**config.mk**
```make
export PLATFORM = ihp-sg13g2
export DESIGN_NAME = button_event_gen
export DESIGN_NICKNAME = d
export VERILOG_FILES = /design/src/rtl/button_pkg.sv /design/src/rtl/event_fifo.sv /design/src/rtl/button_event_gen.sv
export SDC_FILE = /design/constraint.sdc
export NUM_CORES = 1
export LEC_CHECK = 0
export BUFFER_PORTS_ARGS = -buffer_cell sg13g2_buf_2
export CAP_MARGIN = 10
export CORE_MARGIN = 20
export CORE_UTILIZATION = 45
export DETAILED_ROUTE_END_ITERATION = 12
export REMOVE_ABC_BUFFERS = 1
export SETUP_SLACK_MARGIN = 0.5
export SYNTH_ARGS = -nofsm -noshare
export SYNTH_HDL_FRONTEND = slang
export SYNTH_SLANG_ARGS = --single-unit
```
**constraint.sdc**
```tcl
create_clock -name live_clock -period 3.38 [get_ports live_clock]
set_clock_uncertainty 0.2 [all_clocks]
set_input_delay 0.507 -clock live_clock [delete_from_list [all_inputs] [get_ports live_clock]]
set_output_delay 0.507 -clock live_clock [all_outputs]
set_load 0.05 [all_outputs]
```
**src/rtl/button_pkg.sv**
```systemverilog
// Shared definitions for the button event generator: event codes and FSM states.
package button_pkg;

  localparam int unsigned EV_W = 2;

  localparam logic [EV_W-1:0] EV_PRESS   = 2'b00;
  localparam logic [EV_W-1:0] EV_RELEASE = 2'b01;
  localparam logic [EV_W-1:0] EV_LONG    = 2'b10;
  localparam logic [EV_W-1:0] EV_REPEAT  = 2'b11;

  typedef enum logic [1:0] {
    ARM    = 2'd0,
    IDLE   = 2'd1,
    HOLD   = 2'd2,
    REPEAT = 2'd3
  } state_t;

endpackage

```
**src/rtl/event_fifo.sv**
```systemverilog
// Small synchronous event queue with registered head/flags.
// Ports:
//   live_clock, rst (async active-low)
//   push, push_data : enqueue request (ignored when full unless a pop happens too)
//   pop             : dequeue request (ignored when empty)
//   head            : oldest entry, valid while valid = 1
//   valid/empty/full: registered occupancy flags
module event_fifo #(
  parameter int unsigned W     = 2,
  parameter int unsigned DEPTH = 4
) (
  input  logic         live_clock,
  input  logic         rst,
  input  logic         push,
  input  logic [W-1:0] push_data,
  input  logic         pop,
  output logic [W-1:0] head,
  output logic         valid,
  output logic         empty,
  output logic         full
);

  localparam int unsigned AW = (DEPTH > 1) ? $clog2(DEPTH) : 1;
  localparam int unsigned CW = AW + 1;

  logic [W-1:0]  mem [DEPTH];
  logic [AW-1:0] rd_ptr, wr_ptr, rd_n, wr_n;
  logic [CW-1:0] cnt, cnt_n;
  logic [W-1:0]  head_n;
  logic          do_push, do_pop;

  // Pointer/count update; a full FIFO still accepts a push when it pops too.
  always_comb begin
    do_pop  = pop && !empty;
    do_push = push && (!full || do_pop);
    rd_n    = do_pop  ? rd_ptr + AW'(1) : rd_ptr;
    wr_n    = do_push ? wr_ptr + AW'(1) : wr_ptr;
    cnt_n   = cnt;
    if (do_push && !do_pop) begin
      cnt_n = cnt + CW'(1);
    end else if (!do_push && do_pop) begin
      cnt_n = cnt - CW'(1);
    end
    // The new head is the word being written whenever it lands on the next read slot.
    head_n = (do_push && (wr_ptr == rd_n)) ? push_data : mem[rd_n];
  end

  always_ff @(posedge live_clock) begin
    if (do_push) begin
      mem[wr_ptr] <= push_data;
    end
  end

  always_ff @(posedge live_clock or negedge rst) begin
    if (!rst) begin
      rd_ptr <= '0;
      wr_ptr <= '0;
      cnt    <= '0;
      head   <= '0;
      valid  <= 1'b0;
      empty  <= 1'b1;
      full   <= 1'b0;
    end else begin
      rd_ptr <= rd_n;
      wr_ptr <= wr_n;
      cnt    <= cnt_n;
      head   <= head_n;
      valid  <= (cnt_n != '0);
      empty  <= (cnt_n == '0);
      full   <= (cnt_n == CW'(DEPTH));
    end
  end

endmodule

```
**src/rtl/button_event_gen.sv**
```systemverilog
// Turns a debounced button level into queued PRESS/RELEASE/LONG/REPEAT events.
// Ports:
//   live_clock, rst (async active-low)
//   clean    : debounced button level
//   ev_ready : consumer takes the head event this cycle
//   ovf_clr  : clears the sticky overflow flag
//   ev_valid, ev_code : head event of the queue
//   overflow : sticky, an event was dropped on a full queue
//   held     : button is in HOLD or REPEAT
module button_event_gen
  import button_pkg::*;
#(
  parameter logic        PRESS_LEVEL   = 1'b0,
  parameter int unsigned LONG_CYCLES   = 50_000_000,
  parameter int unsigned REPEAT_CYCLES = 10_000_000,
  parameter int unsigned CNT_W         = 26,
  parameter int unsigned FIFO_DEPTH    = 4
) (
  input  logic            live_clock,
  input  logic            rst,
  input  logic            clean,
  input  logic            ev_ready,
  input  logic            ovf_clr,
  output logic            ev_valid,
  output logic [EV_W-1:0] ev_code,
  output logic            overflow,
  output logic            held
);

  localparam logic [CNT_W-1:0] LONG_LAST   = CNT_W'(LONG_CYCLES - 1);
  localparam logic [CNT_W-1:0] REPEAT_LAST = CNT_W'(REPEAT_CYCLES - 1);

  state_t             state_q, state_n;
  logic [CNT_W-1:0]   cnt_q, cnt_n;
  logic               pressed_q;
  logic               push_c;
  logic [EV_W-1:0]    push_code_c;
  logic               fifo_full, fifo_empty, pop_c, drop_c;

  // Input register; resets to "pressed" so ARM waits for a real sampled release.
  always_ff @(posedge live_clock or negedge rst) begin
    if (!rst) begin
      pressed_q <= 1'b1;
    end else begin
      pressed_q <= (clean == PRESS_LEVEL);
    end
  end

  // State, counter and status registers.
  always_ff @(posedge live_clock or negedge rst) begin
    if (!rst) begin
      state_q  <= ARM;
      cnt_q    <= '0;
      held     <= 1'b0;
      overflow <= 1'b0;
    end else begin
      state_q  <= state_n;
      cnt_q    <= cnt_n;
      held     <= (state_n == HOLD) || (state_n == REPEAT);
      overflow <= drop_c ? 1'b1 : (ovf_clr ? 1'b0 : overflow);
    end
  end

  // Next-state logic; release takes priority over a terminal count.
  always_comb begin
    state_n = state_q;
    case (state_q)
      ARM:     if (!pressed_q) state_n = IDLE;
      IDLE:    if (pressed_q)  state_n = HOLD;
      HOLD: begin
        if (!pressed_q)              state_n = IDLE;
        else if (cnt_q == LONG_LAST) state_n = REPEAT;
      end
      REPEAT:  if (!pressed_q) state_n = IDLE;
      default: state_n = ARM;
    endcase
  end

  // Event pushes and counter control; counter is zero outside HOLD/REPEAT.
  always_comb begin
    push_c      = 1'b0;
    push_code_c = EV_PRESS;
    cnt_n       = '0;
    case (state_q)
      IDLE: begin
        if (pressed_q) begin
          push_c      = 1'b1;
          push_code_c = EV_PRESS;
        end
      end
      HOLD: begin
        if (!pressed_q) begin
          push_c      = 1'b1;
          push_code_c = EV_RELEASE;
        end else if (cnt_q == LONG_LAST) begin
          push_c      = 1'b1;
          push_code_c = EV_LONG;
        end else begin
          cnt_n = cnt_q + CNT_W'(1);
        end
      end
      REPEAT: begin
        if (!pressed_q) begin
          push_c      = 1'b1;
          push_code_c = EV_RELEASE;
        end else if (cnt_q == REPEAT_LAST) begin
          push_c      = 1'b1;
          push_code_c = EV_REPEAT;
        end else begin
          cnt_n = cnt_q + CNT_W'(1);
        end
      end
      default: ;
    endcase
  end

  // A push is lost only when the queue is full and nothing leaves this cycle.
  always_comb begin
    pop_c  = ev_ready && !fifo_empty;
    drop_c = push_c && fifo_full && !pop_c;
  end

  event_fifo #(
    .W     (EV_W),
    .DEPTH (FIFO_DEPTH)
  ) u_fifo (
    .live_clock (live_clock),
    .rst        (rst),
    .push       (push_c),
    .push_data  (push_code_c),
    .pop        (pop_c),
    .head       (ev_code),
    .valid      (ev_valid),
    .empty      (fifo_empty),
    .full       (fifo_full)
  );

endmodule
```
# Word level (Yosys, flattened, before mapping)
# Memory sizes are Yosys's and may differ from the RTL's. A register that Yosys moved wholly into a read port is not among the register bits.
# Index checks and enable logic that the tools add are counted.
[op_classes]
addsub = 5
n_eq_ne = 8
mux = 28
n_bitwise = 1
n_reduce_logical = 20
[ops]
columns = ["op", "count"]
rows = [
  ["26-bit two-way mux", 4],
  ["26-bit case mux with 2 select lines", 1],
  ["26-bit by 1-bit adder with 26-bit output (second input constant)", 1],
  ["26-bit by 24-bit == test with 1-bit output (second input constant)", 1],
  ["26-bit == test (second input constant)", 1],
  ["2-bit two-way mux", 9],
  ["1-bit two-way mux", 9],
  ["2-bit == test (second input constant)", 4],
  ["1-bit logical AND", 7],
  ["1-bit logical NOT", 6],
  ["3-bit two-way mux", 2],
  ["2-bit case mux with 3 select lines", 1],
  ["2-bit by 1-bit adder with 2-bit output (second input constant)", 2],
  ["2-bit case mux with 2 select lines", 1],
  ["3-bit by 1-bit adder with 3-bit output (second input constant)", 1],
  ["3-bit == test (second input constant)", 1],
  ["3-bit logical NOT", 1],
  ["1-bit case mux with 3 select lines", 1],
  ["3-bit nonzero test", 1],
  ["3-bit by 1-bit subtractor with 3-bit output (second input constant)", 1],
  ["2-bit by 1-bit == test with 1-bit output (second input constant)", 1],
  ["2-bit logical NOT", 1],
  ["1-bit logical OR", 2],
  ["2-bit nonzero test", 1],
  ["2 further kinds", 2],
]
[word_totals]
reg_bits = 41
ram_bits = 8
input_bits = 5
output_inout_bits = 5
elab_cells = 74
mem_count = 1
[mem_list]
columns = ["memory", "depth", "width", "read_ports", "rd_ports_with_merged_regs", "write_ports", "line_no", "rtl"]
rows = [
  ["u_fifo.mem", 4, 2, 1, 1, 1, "event_fifo.sv:26", "logic [W-1:0] mem [DEPTH];"],
]

# Depth between registers and ports, before layout
# Gate-level depths: netlist of run 1.
[logic_depth]
word_depth = 10
mapped_depth = 9
ltp_nobuf = 6

# By module
# Synthesis of run 1 repeated with hierarchy kept, for this count alone.
[hier_totals]
cells_unflattened = 269
hier_area_um2 = 4766.2
[by_module_without_submodules]
columns = ["module", "instances", "cells_per_inst", "area_each_um2", "seq_area_each_um2"]
rows = [
  ["button_event_gen", 1, 160, 2763.3, 1469.7],
  ["event_fifo", 1, 109, 2002.9, 979.8],
]

# Least setup slack after synthesis of run 1
# Ideal clock, no wire load.
[synth_path]
kind = "input -> register"
startpoint = "input ev_ready"
endpoint = "register u_fifo.head[1] (read register of u_fifo.mem)"
setup_time_ns = 0.118
arrival_time_ns = 1.377
required_time_ns = 3.062
path_slack_ns = 1.685
cell_stages = 6
path_buffers = 1
path_cell_list = "and2_1 > buf_1 > xnor2_1 > xor2_1 > nand3_1 > mux2_1"
[synth_via]
elab_chain_cells = 3
[synth_rtl]
columns = ["element", "line_no", "rtl"]
rows = [
  ["start: declaration", "button_event_gen.sv:22", "input logic ev_ready,"],
  ["1-bit logical AND", "button_event_gen.sv:119", "pop_c = ev_ready && !fifo_empty;"],
  ["1-bit logical AND", "event_fifo.sv:34", "do_pop = pop && !empty;"],
  ["2-bit two-way mux", "event_fifo.sv:36", "rd_n = do_pop ? rd_ptr + AW'(1) : rd_ptr;"],
  ["end: declaration", "event_fifo.sv:17", "output logic [W-1:0] head,"],
]
# No other way between the ends.
# A chain may end at the register's enable or synchronous reset.

# Final worst setup path of run 1
[layout_path]
startpoint = "register cnt_q[12]"
endpoint = "memory u_fifo.mem[3][0]"
[layout_via]
elab_chain_cells = 7
elab_cells_between_ends = 13
classes_between = "2 x eq/ne; 10 x mux; 1 x reduce/logical"
[layout_rtl]
columns = ["element", "line_no", "rtl"]
rows = [
  ["start: declaration", "button_event_gen.sv:34", "logic [CNT_W-1:0] cnt_q, cnt_n;"],
  ["start signal: assignment", "button_event_gen.sv:58", "cnt_q <= cnt_n;"],
  ["26-bit by 24-bit == test with 1-bit output / 26-bit == test (equally long branches)", "button_event_gen.sv:106, button_event_gen.sv:95", ""],
  ["1-bit two-way mux (on tied branches)", "button_event_gen.sv:106, button_event_gen.sv:95", ""],
  ["1-bit two-way mux (on tied branches)", "button_event_gen.sv:103, button_event_gen.sv:92", ""],
  ["1-bit case mux with 3 select lines", "button_event_gen.sv:84", "case (state_q)"],
  ["1-bit logical AND", "event_fifo.sv:35", "do_push = push && (!full || do_pop);"],
  ["1-bit two-way mux", "event_fifo.sv:49", "if (do_push) begin"],
  ["1-bit two-way mux (implied by the code)", "event_fifo.sv:50", "mem[wr_ptr] <= push_data;"],
  ["end: declaration", "event_fifo.sv:26", ""],
]
# Parallel ways exist; a longest one is shown, timed or not.

==> results of run 1 <==
-- stage by stage --
stage / hold WS, ps / instances / area [µm²] / util [%] / power (W)
detailed placement: 79.30 / 269 / 4759 / 47.81 / 0.001258
global placement: 80.02 / 269 / 4759 / 47.81 / 0.001254
floorplan: 54.04 / 253 / 4627 / - / 0.001197
global route: 104.7 / 284 / 4922 / 49.45 / 0.001537
CTS: 97.76 / 284 / 4922 / 49.45 / 0.001489
finish: 92.45 / 284 / 4922 / 49.45 / 0.001477
-- flip-flops by register name, indices dropped and copies added (netlist names) --
name	cells
u_fifo.rd_ptr	2
u_fifo.valid	1
u_fifo.wr_ptr	2
u_fifo.head	2
u_fifo.mem	8
held	1
cnt_q	26
u_fifo.cnt	3
u_fifo.empty	1
u_fifo.full	1
state_q	1
pressed_q	1
overflow	1
-- Yosys cell counts (6+ instances only) --
| cell | number |
|---|---|
| and3_1 | 6 |
| dfrbpq_1 | 50 |
| inv_1 | 10 |
| mux2_1 | 12 |
| nand2_1 | 22 |
| nand3_1 | 12 |
| nand4_1 | 6 |
| nor2_1 | 35 |
| nor3_1 | 9 |
| nor4_1 | 6 |
| xnor2_1 | 19 |
| xor2_1 | 15 |
-- power groups by stage --
| stage | clock [W] | sequential, W | combinational, W |
|---|---|---|---|
| 2_1_floorplan | 0 | 0.000996 | 0.000201 |
| 3_3_place_gp | 0 | 0.000992 | 0.000262 |
| 3_5_place_dp | 0 | 0.000993 | 0.000265 |
| 4_1_cts | 0.000242 | 0.000981 | 0.000266 |
| 5_1_grt | 0.000264 | 0.000986 | 0.000287 |
| 6_report | 0.000232 | 0.000980 | 0.000266 |
-- tightest hold or removal path, delay by kind of cell, from the launching register on --
| family | cells | cell delay [ps] |
|---|---|---|
| buffers and inverters | 1 | 30 |
| AOI/OAI and AO/OA | 1 | 50 |
| DFF | 1 | 180 |
-- metal layers --
| layer | share of wire [%] | vias up |
|---|---|---|
| Metal5 | 0 | - |
| Metal4 | 1.8 | 0 |
| Metal3 | 45 | 25 |
| Metal2 | 54 | 790 |
| Metal1 | - | 957 |
-- layout make-up --
class | count | area share, %
Multi-Input combinational cell | 185 | 41.95
Clock buffer | 9 | 2.654
Tie cell | 8 | 1.180
Inverter | 10 | 1.106
Sequential cell | 50 | 49.76
Clock inverter | 6 | 0.6635
Timing Repair Buffer | 16 | 2.691
-- final timing paths --
check | end | slack, ps | cells past startpoint
max | u_fifo.mem[3][0] | 1540 | 6
min | overflow | 90 | 2
max reg2reg | u_fifo.mem[3][0] | 1540 | 6
min reg2reg | overflow | 90 | 2
max in group asynchronous | cnt_q[21] | 2160 | 3
min in group asynchronous | held | 300 | 1
-- cells by family after synthesis --
group / after synthesis / share of synthesized area (%)
multiplexers: 14 / 6.341
XOR/XNOR: 34 / 10.65
buffers and inverters: 17 / 2.466
other: 1 / 0.1566
AND/OR/NAND/NOR: 121 / 23.84
flip-flops: 50 / 52.84
AO/OA/AOI/OAI: 16 / 3.717
-- layout by cell type, fill, tap and decap left out, types with 4 or more instances in the layout --
master	count
dfrbpq_1	50
nor2_1	35
nand2_1	22
xnor2_1	19
inv_1	16
xor2_1	15
nand3_1	12
mux2_1	12
nor3_1	9
buf_4	9
buf_2	9
tiehi	8
buf_1	7
nor4_1	6
nand4_1	6
and3_1	6
and2_1	5
a21oi_1	5
nand2b_1	4
a21o_1	4
o21ai_1	4
==> out/metrics.yaml, run 1 <==
status: "finished, final reports clean"
register_area_mm2: 0.002449
crit_buf_inv: 0
grt_setup_unrepaired: "no"
vias_per_cell: 6.239
metal4WireLength_um: 111
final_antenna_net_count: 0
ir_worst_vdd_mv: 5.699
slowest_delay_ps: 370
pre_cts_ws_ps: 1434
drc: 0
drv_fanout: 0
place_hpwl_mm: 4.604
hold_viol: 0
synthCells: 253
leakage_nw: 331.5
grt_remaining_overflow: 0
top_usage_layer: "Metal2"
metal3RoutedLength_mm: 2.823
p_int_w: 0.001173
syn_to_final_growth_pct: 6.184
r2r_start: "cnt_q[12]"
wirelength_mm: 6.326
power_frac_seq_pct: 66.3
metal2_length_mm: 3.390
power_density_mw_per_mm2: 300.1
maxSlewHeadroom_pct: 83.95
insertion_delay_ps: 230
cts_root_buf: "buf_4"
critPathKind: "flop to flop"
netSwitchingFraction_pct: 20.59
cp_slowest_cell: "o21ai_1"
grt_pass1_wl_mm: 10.53
grt_use_total_pct: 4.627
yosys_warnings: 1
htree_levels: 3
layout_min_cycle_time_ps: 1836
hold_buffers: 0
yosys.area.top_type_share_pct: 52.84
cts_resized: 0
cts_setup_buffers: 0
core_area_mm2: 0.009954
initial_core_util_pct: 46.57
crit_start: "cnt_q[12]"
setup_violations: 0
tns_ps: 0
cts_tree: "built"
metal4_usage_pct: 0
min_period_over_period_pct: 54.31
grt_max_degree: 9
antenna_found_initial: 0
maxCapViolations: 0
portBuffers: 9
syn_area_per_cell_um2: 18.32
fin_nets: 285
switching_power_w: 0.0003041
die_y_um: 141.5
max_freq_ghz: 0.5447
min_path_type: "flop to flop"
dr.first_iter.drc_count: 119
wl_per_cell_um: 22.27
synth_seq_area_share_pct: 52.84
synthTopCellsByArea: "dfrbpq_1 (53%), xnor2_1 (5.9%), nor2_1 (5.5%)"
nWellTaps: 0
clkPwrFrac_pct: 15.7
cp_max_fo: 7
numCtsBuffers: 9
clk_pin_slew_ps: 50
cp_top_family: "simple AND/OR/NAND/NOR gates"
fill_cells: 576
p_comb_share_pct: 18.0
diodes: 0
endpoint_kind: "flop"
die_x_um: 141.5
gr-usage-metal3_pct: 7.385
drv_slew: 0
rows: 26
drive_gt1_share_pct: 7.394
clockBufferDepth: 2
syn_area_mm2: 0.004636
grt_pass1_vias: 1802
worstHoldStart: "overflow"
yosysTopAreaCell: "dfrbpq_1"
drtPass1Iterations: 4
die_area_mm2: 0.02002
worst_pin_slew_ps: 402.5
gp_congestion: 0.4531
ys_types: 32
synth_seq_cells: 50
io_pins: 10
crit_arrival_ps: 1750
multi_input_area_mm2: 0.002065
required_ps: 3290
num_vias: 1772
cp-start-kind: "flop"
grtUsagemetal2_pct: 11.64
postSynth.topFlopCell: "dfrbpq_1"
layout_setup_ws_ps: 1544
cts.sinks: 50
crit_path_cell_trace: "nand3_1 > nor4_1 > a21oi_1 > o21ai_1 > and3_1 > mux2_1"
(Power assumes the default switching activity.)
==> run 2, diff against run 1 <==
==> constraint.sdc (replaced) <==
create_clock -name live_clock -period 1.7 [get_ports live_clock]
set_clock_uncertainty 0.2 [all_clocks]
set_input_delay 0.255 -clock live_clock [delete_from_list [all_inputs] [get_ports live_clock]]
set_output_delay 0.255 -clock live_clock [all_outputs]
set_load 0.05 [all_outputs]
==> out/metrics.yaml, run 2 (synthesis gave the netlist of run 1 again) <==
status: "finished, final reports clean"
clk_pin_slew_ps: 50  # about the same
ir_worst_vdd_mv: 6.410  # +12%
syn_to_final_growth_pct: 23.29
cpMostUsedCell: "buf_1"
cp-start-kind: "flop"
numCtsBuffers: 9  # unchanged
final_antenna_net_count: 0  # unchanged
drv_slew: 0  # unchanged
min_path_type: "primary input to async pin"
pre_cts_ws_ps: 58.97  # -1375 ps
worst_pin_slew_ps: 405.3  # +2.824 ps
wirelength_mm: 7.863  # +24%
place_hpwl_mm: 4.972  # +8.0%
r2r_slack_ps: 150  # -1390 ps
grt_setup_unrepaired: "yes"
setup_violations: 0  # unchanged
largest_register_ffs: 26  # unchanged
hold_viol: 0  # unchanged
vias_per_cell: 5.872  # -5.9%
max_freq_ghz: 0.6452  # +18%
leakage_nw: 291.9  # -12%
metal2_length_mm: 4.543  # +34%
grt_pass1_vias: 2102  # +17%
finalPower_w: 0.003001  # +100%
initial_core_util_pct: 46.57  # unchanged
metal4WireLength_um: 116  # +4.5%
r2r_end: "u_fifo.full"
io_pins: 10  # unchanged
die_area_mm2: 0.02002  # unchanged
cp_top_family: "simple AND/OR/NAND/NOR gates"
dr.first_iter.drc_count: 148  # +24%
die_y_um: 141.5  # unchanged
required_ps: 1620  # -1670 ps
reg2reg_depth: 10  # +4
drtPass1Iterations: 4  # unchanged
slowest_delay_ps: 200  # -170 ps
rows: 26  # unchanged
register_area_mm2: 0.002486  # +1.5%
mostFrequentLayoutCells: "buf_1 (55), nor2_1 (32), dfrbpq_1 (30)"
cp_slowest_cell: "and4_2"
tns_ps: 0  # unchanged
drv_fanout: 0  # unchanged
htree_levels: 3  # unchanged
setup.worst_path.end: "u_fifo.full"
maxSlewHeadroom_pct: 83.83  # -0.11 points
die_x_um: 141.5  # unchanged
antenna_found_initial: 0  # unchanged
crit_buf_inv: 4  # +4
cp.depth: 10  # +4
regMostFlops: "cnt_q"
maxCapViolations: 0  # unchanged
crit_arrival_ps: 1470  # -280 ps
power_density_mw_per_mm2: 525.1  # +75%
cts_tree: "built"
drc: 0  # unchanged
min_period_over_period_pct: 91.17  # +37 points
nWellTaps: 0  # unchanged
diodes: 0  # unchanged
cts_root_buf: "buf_4"
cp_max_fo: 4  # -3
drive_gt1_share_pct: 23.86  # +16 points
critPathKind: "flop to flop"
r2r_start: "cnt_q[3]"
grt_pass1_wl_mm: 12.48  # +19%
crit_path_cell_trace: "and4_2 > buf_1 > buf_1 > nand2_2 > nor3_2 > buf_1 > buf_1 > nand2_1 > a221oi_1 > or3_1"
final_common_cell: "buf_1"
metal3RoutedLength_mm: 3.203  # +13%
endpoint_kind: "flop"
core_area_mm2: 0.009954  # unchanged
grt_remaining_overflow: 0  # unchanged
layout_min_cycle_time_ps: 1550  # -285.9 ps
fill_cells: 550  # -4.5%
multi_input_area_mm2: 0.002199  # +6.5%
gp_congestion: 0.4531  # unchanged
layout_setup_ws_ps: 150.0  # -1394 ps
clockBufferDepth: 2  # unchanged
crit_start: "cnt_q[3]"
fin_nets: 353  # +24%
num_vias: 2067  # +17%
grt_max_degree: 9  # unchanged
top_regs: "cnt_q x26, u_fifo.mem x8, u_fifo.cnt x3"
insertion_delay_ps: 230  # about the same
portBuffers: 9  # unchanged
cts.sinks: 50  # unchanged
wl_per_cell_um: 22.34  # +0.28%
grt_use_total_pct: 5.526  # +0.90 points
run 2: changes by cell type in the layout (fill, tap and decap cells not counted), sizes merged:
| cell | previous run | this run |
|---|---|---|
| buf | 25 | 91 |
| dlygate4sd3 | 0 | 2 |
run 2: through the flow:
stage | hold WS, ps | instances | area [µm²] | util (%)
6_report | 69.33 | 352 | 5715 | 57.42
5_1_grt | 47.00 | 352 | 5715 | 57.42
4_1_cts | 61.36 | 342 | 5601 | 56.27
3_5_place_dp | 80.42 | 286 | 4883 | 49.05
3_3_place_gp | 78.63 | 286 | 4883 | 49.05
2_1_floorplan | 54.04 | 253 | 4627 | -
run 2: per-layer routing:
layer	track usage [%]	vias to the layer above	share of wire, %
Metal3	8.509	31	41
Metal2	14.32	942	58
Metal1	-	1094	-
Metal5	0	-	0
Metal4	0	0	1.5
run 2: worst min-delay path by stage:
stage / startpoint / end / slack, ps / cells past startpoint
CTS: rst / u_fifo.cnt[2] / 60 / 1
floorplan: pressed_q / held / 50 / 1
detailed placement: overflow / overflow / 80 / 2
finish: rst / u_fifo.cnt[2] / 70 / 1
global route: rst / u_fifo.cnt[2] / 50 / 1
global placement: overflow / overflow / 80 / 2
run 2: power by group:
part / total (W) / internal, W / switching (W)
Clock: 0.000459 / 0.000206 / 0.000253
Combinational: 0.000589 / 0.000317 / 0.000271
Sequential: 0.00195 / 0.00184 / 0.000111
run 2: area by class of cell:
cell class	instances	area share (%)
repair buffers	84	13.21
flip-flops and latches	50	43.49
multi-input cells	185	38.48
inverters	10	0.9524
tie cells	8	1.016
clock buffers	9	2.286
clock inverters	6	0.5714
run 2: worst reg2reg max path: stages (launching register included):
cell      delay (ps)
dfrbpq_2         190
and4_2           200
buf_1             80
buf_1             70
nand2_2           80
nor3_2           150
buf_1            120
buf_1             70
nand2_1           50
a221oi_1         130
or3_1            100
run 2: what timing repair did:
action	4_1_cts	5_1_grt
endpoints found under the hold margin	2	0
resized for setup	52	13
pin swaps	34	18
gates cloned	0	0
setup buffers	39	10
setup endpoints to repair	38	46
hold buffers	2	0
